## config.mk

```make
export PLATFORM = asap7
export DESIGN_NAME = alu_led_seq_flat
export DESIGN_NICKNAME = d
export VERILOG_FILES = /design/src/rtl/alu_led_pkg.sv /design/src/rtl/alu_led_seq_if.sv /design/src/rtl/alu_led_seq_rr_arb2.sv /design/src/rtl/alu_led_seq.sv /design/src/flat_wrapper.sv
export SDC_FILE = /design/constraint.sdc
export NUM_CORES = 1
export LEC_CHECK = 0
export BUFFER_PORTS_ARGS = -buffer_cell BUFx3_ASAP7_75t_R
export CORE_ASPECT_RATIO = 1.1
export CORE_MARGIN = 1.5
export CORE_UTILIZATION = 45
export CORNER = WC
export CTS_CLUSTER_SIZE = 14
export DETAILED_ROUTE_END_ITERATION = 10
export PLACE_DENSITY = 0.85
export REMOVE_ABC_BUFFERS = 1
export SETUP_SLACK_MARGIN = 20.0
export SKIP_CTS_REPAIR_TIMING = 1
export SLEW_MARGIN = 25
export SYNTH_ARGS = -nofsm -noshare
export SYNTH_HDL_FRONTEND = slang
export SYNTH_SLANG_ARGS = --single-unit
```

## constraint.sdc

```tcl
# times in ps, capacitances in fF
create_clock -name clk -period 391 [get_ports clk]
set_clock_uncertainty 20 [all_clocks]
set_input_delay 78.2 -clock clk [delete_from_list [all_inputs] [get_ports clk]]
set_output_delay 78.2 -clock clk [all_outputs]
set_load 0.5 [all_outputs]
```

## src/rtl/alu_led_pkg.sv

```systemverilog
// ----------------------------------------------------------------------------
// alu_led_pkg
// Shared types and constants for the LED ALU sequencer.
//   state_e   : controller states (IDLE, ISSUE, WAIT)
//   OP_ADD    : ALU opcode for increment
//   OP_SUB    : ALU opcode for decrement
//   DEF_WIDTH : default accumulator / ALU data width
//   DEF_CNT_W : default completed-operation counter width
// ----------------------------------------------------------------------------
package alu_led_pkg;

    typedef enum logic [1:0] {
        IDLE  = 2'd0,
        ISSUE = 2'd1,
        WAIT  = 2'd2
    } state_e;

    localparam logic OP_ADD = 1'b0;
    localparam logic OP_SUB = 1'b1;

    localparam int DEF_WIDTH = 16;
    localparam int DEF_CNT_W = 8;

endpackage

```

## src/rtl/alu_led_seq_if.sv

```systemverilog
// ----------------------------------------------------------------------------
// alu_led_seq_if
// Bundle of request/ack handshakes, parallel load and ALU datapath signals.
//   master : requesters + ALU side (drives req_*, load, load_val, lamps)
//   slave  : sequencer side (drives opcode, accum, ack_*, busy, op_count)
// ----------------------------------------------------------------------------
interface alu_led_seq_if #(
    parameter int WIDTH = 16,
    parameter int CNT_W = 8
) ();

    logic             req_inc;
    logic             req_dec;
    logic             load;
    logic [WIDTH-1:0] load_val;
    logic [WIDTH-1:0] lamps;
    logic             opcode;
    logic [WIDTH-1:0] accum;
    logic             ack_inc;
    logic             ack_dec;
    logic             busy;
    logic [CNT_W-1:0] op_count;

    modport master (
        output req_inc, req_dec, load, load_val, lamps,
        input  opcode, accum, ack_inc, ack_dec, busy, op_count
    );

    modport slave (
        input  req_inc, req_dec, load, load_val, lamps,
        output opcode, accum, ack_inc, ack_dec, busy, op_count
    );

endinterface

```

## src/rtl/alu_led_seq_rr_arb2.sv

```systemverilog
// ----------------------------------------------------------------------------
// rr_arb2
// Two-input round-robin arbiter with a registered last-grant pointer.
//   clk     : system clock
//   rst     : asynchronous active-low reset (pointer favours req[0])
//   req     : request vector, bit 0 = inc, bit 1 = dec
//   advance : a grant is being taken this cycle; pointer moves past winner
//   grant   : one-hot grant (combinational)
// ----------------------------------------------------------------------------
module rr_arb2 (
    input  logic       clk,
    input  logic       rst,
    input  logic [1:0] req,
    input  logic       advance,
    output logic [1:0] grant
);

    // ptr_q = 0 -> req[0] wins a tie, ptr_q = 1 -> req[1] wins a tie
    logic ptr_q;
    logic ptr_d;

    always_comb begin
        grant = req;
        if (req == 2'b11) begin
            grant = ptr_q ? 2'b10 : 2'b01;
        end
    end

    always_comb begin
        ptr_d = ptr_q;
        if (advance) begin
            ptr_d = grant[0];
        end
    end

    always_ff @(posedge clk or negedge rst) begin
        if (!rst) begin
            ptr_q <= 1'b0;
        end else begin
            ptr_q <= ptr_d;
        end
    end

endmodule

```

## src/rtl/alu_led_seq.sv

```systemverilog
// ----------------------------------------------------------------------------
// alu_led_seq
// Shares the single-bit-opcode LED inc/dec ALU between an increment and a
// decrement requester. Owns the accumulator, drives the ALU opcode/accum and
// captures the registered lamps result back into the accumulator.
//   clk : system clock, rising edge
//   rst : asynchronous active-low reset
//   bus : alu_led_seq_if.slave (req/ack handshakes, load, ALU datapath,
//         busy, op_count)
// Optional build macro ALU_LED_SAT_EN: saturate instead of wrapping; a grant
// that would wrap still acks but performs no ALU operation.
//
//   state | meaning
//   IDLE  | accept load or arbitrate requests
//   ISSUE | ack high, accum/opcode stable for the ALU to register lamps
//   WAIT  | capture lamps into accum, bump op_count
// ----------------------------------------------------------------------------
module alu_led_seq
    import alu_led_pkg::*;
#(
    parameter int WIDTH = DEF_WIDTH,
    parameter int CNT_W = DEF_CNT_W
) (
    input  logic          clk,
    input  logic          rst,
    alu_led_seq_if.slave  bus
);

    state_e           state_q,    state_d;
    logic [WIDTH-1:0] accum_q,    accum_d;
    logic             opcode_q,   opcode_d;
    logic             ack_inc_q,  ack_inc_d;
    logic             ack_dec_q,  ack_dec_d;
    logic             busy_q,     busy_d;
    logic [CNT_W-1:0] op_count_q, op_count_d;

    logic [1:0] req_vec;
    logic [1:0] grant;
    logic       ack_pending;
    logic       advance;

    assign req_vec     = {bus.req_dec, bus.req_inc};
    // The ack cycle of a saturated grant is spent in IDLE while the requester
    // still holds req; block arbitration for that cycle so it is not regranted.
    assign ack_pending = ack_inc_q | ack_dec_q;
    assign advance     = (state_q == IDLE) && !bus.load && !ack_pending
                         && (|req_vec);

    rr_arb2 u_arb (
        .clk     (clk),
        .rst     (rst),
        .req     (req_vec),
        .advance (advance),
        .grant   (grant)
    );

`ifdef ALU_LED_SAT_EN
    logic sat_hit;
    assign sat_hit = (grant[0] && (&accum_q)) || (grant[1] && (accum_q == '0));
`endif

    always_comb begin
        state_d    = state_q;
        accum_d    = accum_q;
        opcode_d   = opcode_q;
        ack_inc_d  = 1'b0;
        ack_dec_d  = 1'b0;
        busy_d     = 1'b0;
        op_count_d = op_count_q;
        case (state_q)
            IDLE: begin
                if (bus.load) begin
                    accum_d = bus.load_val;
                end else if (advance) begin
                    opcode_d  = grant[1] ? OP_SUB : OP_ADD;
                    ack_inc_d = grant[0];
                    ack_dec_d = grant[1];
                    state_d   = ISSUE;
                    busy_d    = 1'b1;
`ifdef ALU_LED_SAT_EN
                    if (sat_hit) begin
                        state_d = IDLE;
                        busy_d  = 1'b0;
                    end
`endif
                end
            end
            ISSUE: begin
                state_d = WAIT;
                busy_d  = 1'b1;
            end
            WAIT: begin
                accum_d    = bus.lamps;
                op_count_d = op_count_q + 1'b1;
                state_d    = IDLE;
            end
            default: begin
                state_d = IDLE;
            end
        endcase
    end

    always_ff @(posedge clk or negedge rst) begin
        if (!rst) begin
            state_q    <= IDLE;
            accum_q    <= '0;
            opcode_q   <= OP_ADD;
            ack_inc_q  <= 1'b0;
            ack_dec_q  <= 1'b0;
            busy_q     <= 1'b0;
            op_count_q <= '0;
        end else begin
            state_q    <= state_d;
            accum_q    <= accum_d;
            opcode_q   <= opcode_d;
            ack_inc_q  <= ack_inc_d;
            ack_dec_q  <= ack_dec_d;
            busy_q     <= busy_d;
            op_count_q <= op_count_d;
        end
    end

    assign bus.accum    = accum_q;
    assign bus.opcode   = opcode_q;
    assign bus.ack_inc  = ack_inc_q;
    assign bus.ack_dec  = ack_dec_q;
    assign bus.busy     = busy_q;
    assign bus.op_count = op_count_q;

endmodule

```

## src/flat_wrapper.sv

```systemverilog
// flat-port wrapper written by rule: the top's interface ports become plain ports
module alu_led_seq_flat import alu_led_pkg::*;
#(
    parameter int WIDTH = DEF_WIDTH,
    parameter int CNT_W = DEF_CNT_W
)
  (clk, rst, bus_req_inc, bus_req_dec, bus_load, bus_load_val, bus_lamps, bus_opcode, bus_accum, bus_ack_inc, bus_ack_dec, bus_busy, bus_op_count);
  alu_led_seq_if #(.WIDTH(WIDTH), .CNT_W(CNT_W)) bus_i ();
  input  logic clk;
  input  logic rst;
  input wire logic [$bits(bus_i.req_inc)-1:0] bus_req_inc;
  input wire logic [$bits(bus_i.req_dec)-1:0] bus_req_dec;
  input wire logic [$bits(bus_i.load)-1:0] bus_load;
  input wire logic [$bits(bus_i.load_val)-1:0] bus_load_val;
  input wire logic [$bits(bus_i.lamps)-1:0] bus_lamps;
  output wire logic [$bits(bus_i.opcode)-1:0] bus_opcode;
  output wire logic [$bits(bus_i.accum)-1:0] bus_accum;
  output wire logic [$bits(bus_i.ack_inc)-1:0] bus_ack_inc;
  output wire logic [$bits(bus_i.ack_dec)-1:0] bus_ack_dec;
  output wire logic [$bits(bus_i.busy)-1:0] bus_busy;
  output wire logic [$bits(bus_i.op_count)-1:0] bus_op_count;
  assign bus_i.req_inc = bus_req_inc;
  assign bus_i.req_dec = bus_req_dec;
  assign bus_i.load = bus_load;
  assign bus_i.load_val = bus_load_val;
  assign bus_i.lamps = bus_lamps;
  assign bus_opcode = bus_i.opcode;
  assign bus_accum = bus_i.accum;
  assign bus_ack_inc = bus_i.ack_inc;
  assign bus_ack_dec = bus_i.ack_dec;
  assign bus_busy = bus_i.busy;
  assign bus_op_count = bus_i.op_count;
  alu_led_seq #(.WIDTH(WIDTH), .CNT_W(CNT_W)) u_core (.clk(clk), .rst(rst), .bus(bus_i));
endmodule
```

==> summary.txt, run 1 <==
Routing
  • Final wirelength: 511 µm
  • Drt first pass iters: 2
  • M2 wire length: between 150 and 200 µm
  • Initial DRC count: 25
  • M4 Wirelength: ~45 µm
  • M3 Routed Length: 248 µm
  • Final ANT Viol Nets: 0
  • Via count: 1,828
  • Via density: approximately 5.6
  • DRC: 0
  • WL per Instance: 1.558 µm

GRT
  • Largest net degree at the start of global routing: 32
  • Vias in the first global route: 1,757
  • GR Overflow Total: 0
  • First-pass GRT wire length: ~800 µm
  • Tot GR Track Use: 0.06235

Logic synthesis
  • Average cell area after synthesis: approximately 0.14 µm²
  • Sequential-to-total area share from yosys stat: 0.5167
  • Async SR Flop Fraction: 1.000
  • Synth warn: 1
  • Largest cells by area after synthesis: DFFASRHQNx1, AO21x1, NAND2x1
  • Synth area leader: DFFASRHQNx1
  • Synth unique cells: 19
  • Most common cell in the netlist: INVx1
  • Post-synthesis register bit count: 31
  • Gate Count Post-Synth: between 150 and 200
  • Synth top area share: 0.5167
  • Top cells by count, synth: INVx1, DFFASRHQNx1, AO21x1, NAND2x1, OA21x2
  • Post-synth top flop: DFFASRHQNx1
  • Post-synthesis instance area: 22.75 µm²

Power and ir drop
  • Pwr dens: ~9000 mW/mm²
  • Peak supply drop: around 1.9 mV
  • Pleak: 332.9 nW
  • Final Power: just over 0.3 mW

Run status
  • Status: complete, no violations

Worst setup path
  • Crit path DAT: about 400 ps
  • R2R depth: 3
  • Slowest CP cell: DFFASRHQNx1
  • Critical Path Sink Type: flip-flop
  • CP top delay family: simple AND/OR/NAND/NOR gates
  • Buf/Inv on CP: 0
  • Worst path max stage delay: 127 ps
  • CP Cell Sequence: OR5x1 > OR4x1 > XNOR2x2
  • RR Endpoint: u_core.bus.op_count[6]
  • CP max FO: 6
  • RR Startpoint: u_core.state_q[1]
  • WP data required: around 420 ps
  • Reg2reg setup slack: 22 ps
  • Startpoint type of the worst setup path: flip-flop
  • CP Class: reg2reg

Die
  • Core area: 49.21 µm²
  • Die Area: roughly 100 µm²
  • Die Ht: between 10 and 15 µm
  • Starting Density: 0.4622
  • Die width: just under 10 µm
  • Io pins: 65
  • Row cnt: 27

Timing
  • Max-slew violations: 0
  • Fin. Hold Viols: 0
  • Final Cycle Share: 0.9437
  • Hold slack: 13.89 ps
  • Worst slew margin: 0.5574
  • RSZ-0062 raised after global routing: yes
  • Final setup TNS: 0 ps
  • Minimum clock period: 369.0 ps
  • Slew @ Worst Pin: ~140 ps
  • Max Freq: 2710 MHz
  • Final setup viols: 0

Layout
  • Fin cells: approximately 330
  • Antenna diodes: 0
  • Layout Utilization: 0.6670
  • # nets final: a little over 300
  • Area Overhead vs Synth: 44.29%
  • Share of layout cells above drive strength 1: 0.4234
  • Sequential cell area: ~12 µm²
  • Multi-input gate area: between 8 and 9 µm²
  • Layout fillers: approximately 270

Clock network
  • Clk Latency, worst-skew pair: about 75 ps
  • CTS root buf: BUFx2
  • CTS Buf Count: 5
  • Clock sink count: 31
  • Clock buffer depth: 2
  • CTS tree: done
  • Clock slew at reported path FFs: about 46 ps
  • H-tree depth: 2

Run
  • Max-cap violations: 0

Place
  • DP Wirelength: roughly 400 µm
  • Gp weighted congestion: about 0.53
  • Placed cells: roughly 310
  • I/O Buffers: 64

Worst hold path
  • Min-Delay Path Class: in2async
-- cell families after synthesis --
| group | synth area share |
|---|---|
| simple gates | 0.1859 |
| xor+xnor | 0.05000 |
| compound gates | 0.1583 |
| buf+inv | 0.08718 |
| other cells | 0.001923 |
| flops | 0.5167 |
-- through the flow --
stage	setup WS [ps]	instance area (µm²)
floorplan	-120.7	23.53
global placement	25.47	31.42
detailed placement	23.83	31.42
CTS	15.34	32.21
global route	15.20	32.82
finish	22.03	32.82
-- layout make-up --
cell class,instances,share of cell area
tie,31,0.04131
multi-input combinational,92,0.2737
timing repair buffer,79,0.2101
clock buffer,8,0.02399
inverter,33,0.04487
tap,54,0.04798
sequential,31,0.3581
-- how the worst max path moves through the flow --
stage / startpoint / end / slack [ps] / cells past startpoint
after floorplan: u_core.state_q[0] / u_core.bus.accum[0] / -121 / 3
after global placement: u_core.state_q[1] / u_core.bus.op_count[6] / 25 / 3
after detailed placement: u_core.state_q[1] / u_core.bus.op_count[6] / 24 / 3
after CTS: u_core.state_q[1] / u_core.bus.accum[15] / 15 / 5
after global routing: u_core.state_q[1] / u_core.bus.op_count[6] / 15 / 3
final: u_core.state_q[1] / u_core.bus.op_count[6] / 22 / 3
-- placed cells by master (no fill, tap or decap) --
cell type and n:
BUFx6f 2, OAI21x1 1, NAND2x1 20, BUFx8 2, OR4x1 1, AND4x1 3, TIEHIx1 31, AO21x2 1
BUFx4f 1, DFFASRHQNx1 31, AND3x1 16, OR3x1 2, BUFx2 17, AO21x1 19, OA21x2 17, XNOR2x2 6
INVx2 2, OR2x2 1, INVx1 31, BUFx3 65, XNOR2x1 1, AND2x2 2, OR5x1 2
-- power breakdown --
group / switching, mW / total (mW) / internal, mW
combinational: 0.0521 / 0.133 / 0.0804
sequential: 0.0179 / 0.120 / 0.102
clock: 0.0245 / 0.0500 / 0.0255
total: 0.0945 / 0.302 / 0.208
-- sequential cells by signal, summed over array words and instances, names as in the netlist --
name                 flops
u_core.bus.ack_inc       1
u_core.bus.ack_dec       1
u_core.u_arb.ptr_q       1
u_core.bus.accum        16
u_core.state_q           2
u_core.bus.busy          1
u_core.bus.opcode        1
u_core.bus.op_count      8
-- per-layer routing --
layer / global-route usage / vias up / share of wire
M2: 0.1162 / 952 / 0.35
M4: 0.02679 / 42 / 0.088
M7: 0 / - / 0
M6: 0 / 0 / 0
M5: 0.03941 / 0 / 0.074
M3: 0.1241 / 128 / 0.49
M1: - / 706 / -
(Power assumes the default switching activity.)
==> inputs of run 2 (changes only) <==
- RECOVER_POWER: not set -> 50
==> summary.txt, run 2 (synthesized netlist as in run 1, its figures left out) <==
Worst setup path
  • Critical Path Sink Type: flip-flop
  • CP Cell Sequence: OR5x1 > OR4x1 > XNOR2x2
  • CP Class: reg2reg
  • Buf/Inv on CP: 0
  • Startpoint type of the worst setup path: flip-flop
  • WP data required: between 400 and 500 ps
  • Slowest CP cell: DFFASRHQNx1
  • CP max FO: 6
  • R2R depth: 3
  • Worst path max stage delay: approximately 130 ps
  • CP top delay family: simple AND/OR/NAND/NOR gates
  • WP depth: 3
  • Crit path DAT: between 300 and 400 ps

Layout
  • # nets final: 310
  • Share of layout cells above drive strength 1: 0.4234
  • Area Overhead vs Synth: 43.72%
  • Antenna diodes: 0
  • Commonest non-fill, non-tap cell in the layout: BUFx3
  • Layout Utilization: 0.6643
  • Commonest cells after routing, fill and taps aside: BUFx3, INVx1, DFFASRHQNx1, TIEHIx1, BUFx2
  • Max FFs per register: 16
  • Post-route cell area: ~33 µm²

Die
  • Starting Density: 0.4622
  • Core area: just under 50 µm²
  • Die Ht: roughly 10 µm
  • Row cnt: 27
  • Die Area: a little over 100 µm²
  • Io pins: between 60 and 70
  • Die width: around 9.8 µm

Routing
  • Initial DRC count: 29
  • Via count: ~1,800
  • DRC: 0
  • Via density: 5.579
  • Final wirelength: ~510 µm
  • WL per Instance: approximately 1.6 µm
  • Drt first pass iters: 2
  • Final ANT Viol Nets: 0

Power and ir drop
  • Peak supply drop: between 1.5 and 2 mV
  • Pleak: ~330 nW
  • Pwr dens: roughly 9200 mW/mm²
  • Final Power: around 0.3 mW

Clock network
  • Clock buffer depth: 2
  • CTS Buf Count: 5
  • CTS tree: done
  • Clk Latency, worst-skew pair: around 75 ps
  • H-tree depth: 2
  • CTS root buf: BUFx2
  • Clock slew at reported path FFs: 46 ps
  • Clock sink count: 31

Place
  • I/O Buffers: 64
  • DP Wirelength: approximately 400 µm
  • Post-placement setup slack: ~24 ps
  • Placed cell areas: between 30 and 40 µm²
  • Gp weighted congestion: between 0.5 and 0.6

GRT
  • Vias in the first global route: about 1,800
  • GR Overflow Total: 0
  • Tot GR Track Use: 0.06235
  • First-pass GRT wire length: about 800 µm
  • Largest net degree at the start of global routing: 32

Timing
  • RSZ-0062 raised after global routing: yes
  • Max-slew violations: 0
  • Final setup margin: about 22 ps
  • Minimum clock period: about 370 ps
  • Slew @ Worst Pin: a little over 200 ps
  • Max Freq: ~2700 MHz
  • Final Cycle Share: 0.9437
  • Worst slew margin: 0.3504
  • Fin. Hold Viols: 0
  • Final setup viols: 0
  • Hold slack: ~31 ps

Worst hold path
  • Min-Delay Path Class: in2reg
  • WHS Path Cells: 3

Run status
  • Status: complete, no violations

Run
  • Max-cap violations: 0
==> run 2: worst paths after layout <==
kind / slack [ps] / to / startpoint
max: 22 / u_core.bus.op_count[6] / u_core.state_q[1]
min: 31 / u_core.bus.ack_inc / bus_req_inc
max reg2reg: 22 / u_core.bus.op_count[6] / u_core.state_q[1]
min reg2reg: 80 / u_core.bus.op_count[7] / u_core.bus.op_count[7]
max in group asynchronous: 261 / u_core.bus.accum[13] / rst
min in group asynchronous: 35 / u_core.bus.op_count[0] / rst
==> run 2: layer usage <==
| metal | track usage | wire [µm] | up-vias |
|---|---|---|---|
| M7 | 0 | 0 | - |
| M6 | 0 | 0 | 0 |
| M5 | 0.03941 | 38 | 0 |
| M4 | 0.02679 | 45 | 42 |
| M3 | 0.1241 | 248 | 128 |
| M2 | 0.1162 | 179 | 954 |
| M1 | - | - | 706 |
==> run 2: area by class of cell <==
type	count	area, µm²
Timing Repair Buffer	79	6.765
Multi-Input combinational cell	92	8.981
Clock buffer	8	0.7873
Tap cell	54	1.575
Fill cell	273	16.52
Inverter	33	1.473
Sequential cell	31	11.75
Tie cell	31	1.356
==> run 2: stage by stage <==
stage,TNS (ps),std cells
4_1_cts,0,321
3_5_place_dp,0,313
6_report,0,328
2_1_floorplan,-2128,187
3_3_place_gp,0,313
5_1_grt,0,328
==> run 2: power breakdown <==
| group | total (mW) | internal (mW) | switching, mW |
|---|---|---|---|
| Clock | 0.0500 | 0.0255 | 0.0245 |
| Combinational | 0.130 | 0.0779 | 0.0519 |
| Sequential | 0.120 | 0.102 | 0.0179 |
| Total | 0.300 | 0.205 | 0.0943 |
==> run 2: worst min-delay path: cells and delay by family <==
| family | cells | cell delay [ps] |
|---|---|---|
| AND/OR/NAND/NOR | 1 | 27 |
| buffers and inverters | 2 | 50 |
==> inputs of run 3 (changes only) <==
- ABC_AREA: not set -> 1
- PLACE_DENSITY: 0.85 -> 0.83
- SLEW_MARGIN: 25 -> 20
==> summary.txt, run 3 <==
Clock network
  • Clk Latency, worst-skew pair: 72 ps
  • CTS tree: done
  • H-tree depth: 2
  • Clock buffer depth: 2
  • CTS root buf: BUFx2
  • CTS Buf Count: 5
  • Clock sink count: 31
  • Clock slew at reported path FFs: 41 ps

Routing
  • Final ANT Viol Nets: 0
  • Via density: 5.385
  • Drt first pass iters: 3
  • Initial DRC count: 25
  • Via count: around 1,900
  • WL per Instance: 1.517 µm
  • DRC: 0
  • Final wirelength: 528 µm

Power and ir drop
  • Clock network power share: 0.121
  • Final Power: roughly 0.28 mW
  • Switching Share: 0.3812
  • Cell Int Power: between 0.15 and 0.2 mW
  • Pleak: 346.0 nW
  • Flop pwr share: 0.398
  • Peak supply drop: about 1.7 mV
  • Switch Pwr: between 0.1 and 0.15 mW
  • Pwr dens: slightly below 8000 mW/mm²
  • Comb pwr share: 0.480

Timing
  • Max-slew violations: 0
  • Final Cycle Share: 0.9189
  • Minimum clock period: between 300 and 400 ps
  • Hold slack: around 7.2 ps
  • RSZ-0062 raised after global routing: no
  • Final setup viols: 0
  • Fin. Hold Viols: 0
  • Max Freq: between 2000 and 3000 MHz
  • Slew @ Worst Pin: 210.9 ps
  • Worst slew margin: 0.3410

Layout
  • Commonest non-fill, non-tap cell in the layout: BUFx3
  • Max FFs per register: 16
  • Antenna diodes: 0
  • Commonest cells after routing, fill and taps aside: BUFx3, BUFx2, DFFASRHQNx1, TIEHIx1, INVx1
  • Share of layout cells above drive strength 1: 0.4172
  • # nets final: about 330
  • Area Overhead vs Synth: 33.96%
  • Post-route cell area: approximately 36 µm²
  • Layout fillers: 314

Worst hold path
  • Min-Delay Path Class: in2reg

GRT
  • Vias in the first global route: between 1,500 and 2,000
  • First-pass GRT wire length: about 870 µm
  • Tot GR Track Use: 0.05845
  • Largest net degree at the start of global routing: 32
  • GR Overflow Total: 0

Die
  • Starting Density: 0.4656
  • Die width: roughly 10 µm
  • Row cnt: 29
  • Io pins: 65
  • Die Ht: around 11 µm
  • Core area: around 57 µm²
  • Die Area: 114.2 µm²

Logic synthesis
  • Average cell area after synthesis: 0.1477 µm²
  • Post-synthesis adder-cell area fraction: 0
  • Gate Count Post-Synth: between 150 and 200
  • Post-synthesis instance area: approximately 27 µm²
  • Most common cell in the netlist: DFFASRHQNx1
  • Synth warn: 1
  • Simple-gate share of the synthesized area: 0.1657
  • Largest family of logic cells by synthesized area: compound AO/OA/AOI/OAI gates
  • Compound-Gate Fraction of Synth Area: 0.2381
  • Sequential-to-total area share from yosys stat: 0.4421
  • Synth area leader: DFFASRHQNx1
  • Largest cells by area after synthesis: DFFASRHQNx1, AOI21x1, OAI21x1
  • Top cells by count, synth: DFFASRHQNx1, INVx1, AOI21x1, AO21x1, OAI21x1
  • Synth unique cells: 25
  • Post-synthesis register bit count: 31
  • Xor and xnor area share after synthesis: 0.02414
  • Synth top area share: 0.4421
  • Post-synth top flop: DFFASRHQNx1
  • Async SR Flop Fraction: 1.000

Worst setup path
  • CP max FO: 8
  • CP Class: reg2reg
  • Slowest CP cell: DFFASRHQNx1
  • Critical Path Sink Type: flip-flop
  • WP data required: 418 ps
  • Startpoint type of the worst setup path: flip-flop
  • Reg2reg setup slack: 32 ps
  • Crit path DAT: around 390 ps
  • Worst path max stage delay: roughly 110 ps
  • CP Cell Sequence: INVx4 > NAND2x1 > NOR3x1 > XOR2x2

Place
  • Gp weighted congestion: approximately 0.52
  • DP Wirelength: 442.2 µm
  • I/O Buffers: 64
  • Placed cell areas: 34.69 µm²

Run status
  • Status: complete, no violations

Run
  • Max-cap violations: 0
==> run 3: cell types whose count changed after synthesis, sizes merged, moves of 14 or more <==
cell   change
AND3      -14
AOI21     +21
NAND2     -14
NOR2      +20
OA21      -15
OAI21     +17
==> run 3: worst max-delay path, delay by kind of cell (launching register included) <==
kind                   cells  cell delay [ps]
AND/OR/NAND/NOR            2              118
XOR/XNOR                   1               62
buffers and inverters      1               24
flip-flops                 1              109
==> run 3: final timing paths <==
check / cells after the start / to / from
setup / recovery: 4 / u_core.bus.op_count[4] / u_core.state_q[1]
hold / removal: 3 / u_core.bus.accum[1] / bus_lamps[1]
setup reg to reg: 4 / u_core.bus.op_count[4] / u_core.state_q[1]
hold reg to reg: 1 / u_core.bus.opcode / u_core.bus.opcode
max in group asynchronous: 2 / u_core.bus.accum[5] / rst
min in group asynchronous: 2 / u_core.u_arb.ptr_q / rst
==> run 3: power by group through the flow <==
| stage | Combinational (mW) | Clock (mW) | Sequential (mW) |
|---|---|---|---|
| after floorplan | 0.0832 | 0 | 0.116 |
| after global placement | 0.133 | 0 | 0.115 |
| after detailed placement | 0.135 | 0 | 0.116 |
| after CTS | 0.135 | 0.0348 | 0.114 |
| after global routing | 0.145 | 0.0373 | 0.114 |
| final | 0.136 | 0.0344 | 0.113 |
==> run 3: cells by family (layout without fill, tap and decap cells) <==
group,count (synthesis),count (layout)
AO/OA/AOI/OAI,59,59
buffers and inverters,48,128
AND/OR/NAND/NOR,37,37
flip-flops,31,31
XOR/XNOR,4,4
other,1,31
==> run 3: per-layer routing <==
metal,vias up,part of all wire,routed length (µm),track usage
M7,-,0,0,0
M6,0,0,0,0
M5,0,0.068,36,0.03020
M4,38,0.10,55,0.02768
M3,111,0.48,251,0.1116
M2,977,0.35,184,0.1180
M1,748,-,-,-
==> run 3: metrics by stage <==
stage	utilization	std cells	setup TNS (ps)	setup slack, ps
after global placement	0.6077	332	0	43.87
after floorplan	-	201	-2110	-117.5
final	0.6238	348	0	31.69
after global routing	0.6238	348	0	19.10
after CTS	0.6153	338	0	20.28
after detailed placement	0.6077	332	0	36.68
==> run 3: final cells by class <==
type                            instances  area (µm²)  area share
Timing Repair Buffer                   83       6.969      0.1957
Clock buffer                            6      0.4374     0.01228
Sequential cell                        31       11.75      0.3301
Inverter                               39       2.100     0.05897
Tie cell                               31       1.356     0.03808
Multi-Input combinational cell        100       11.30      0.3174
Tap cell                               58       1.691     0.04750
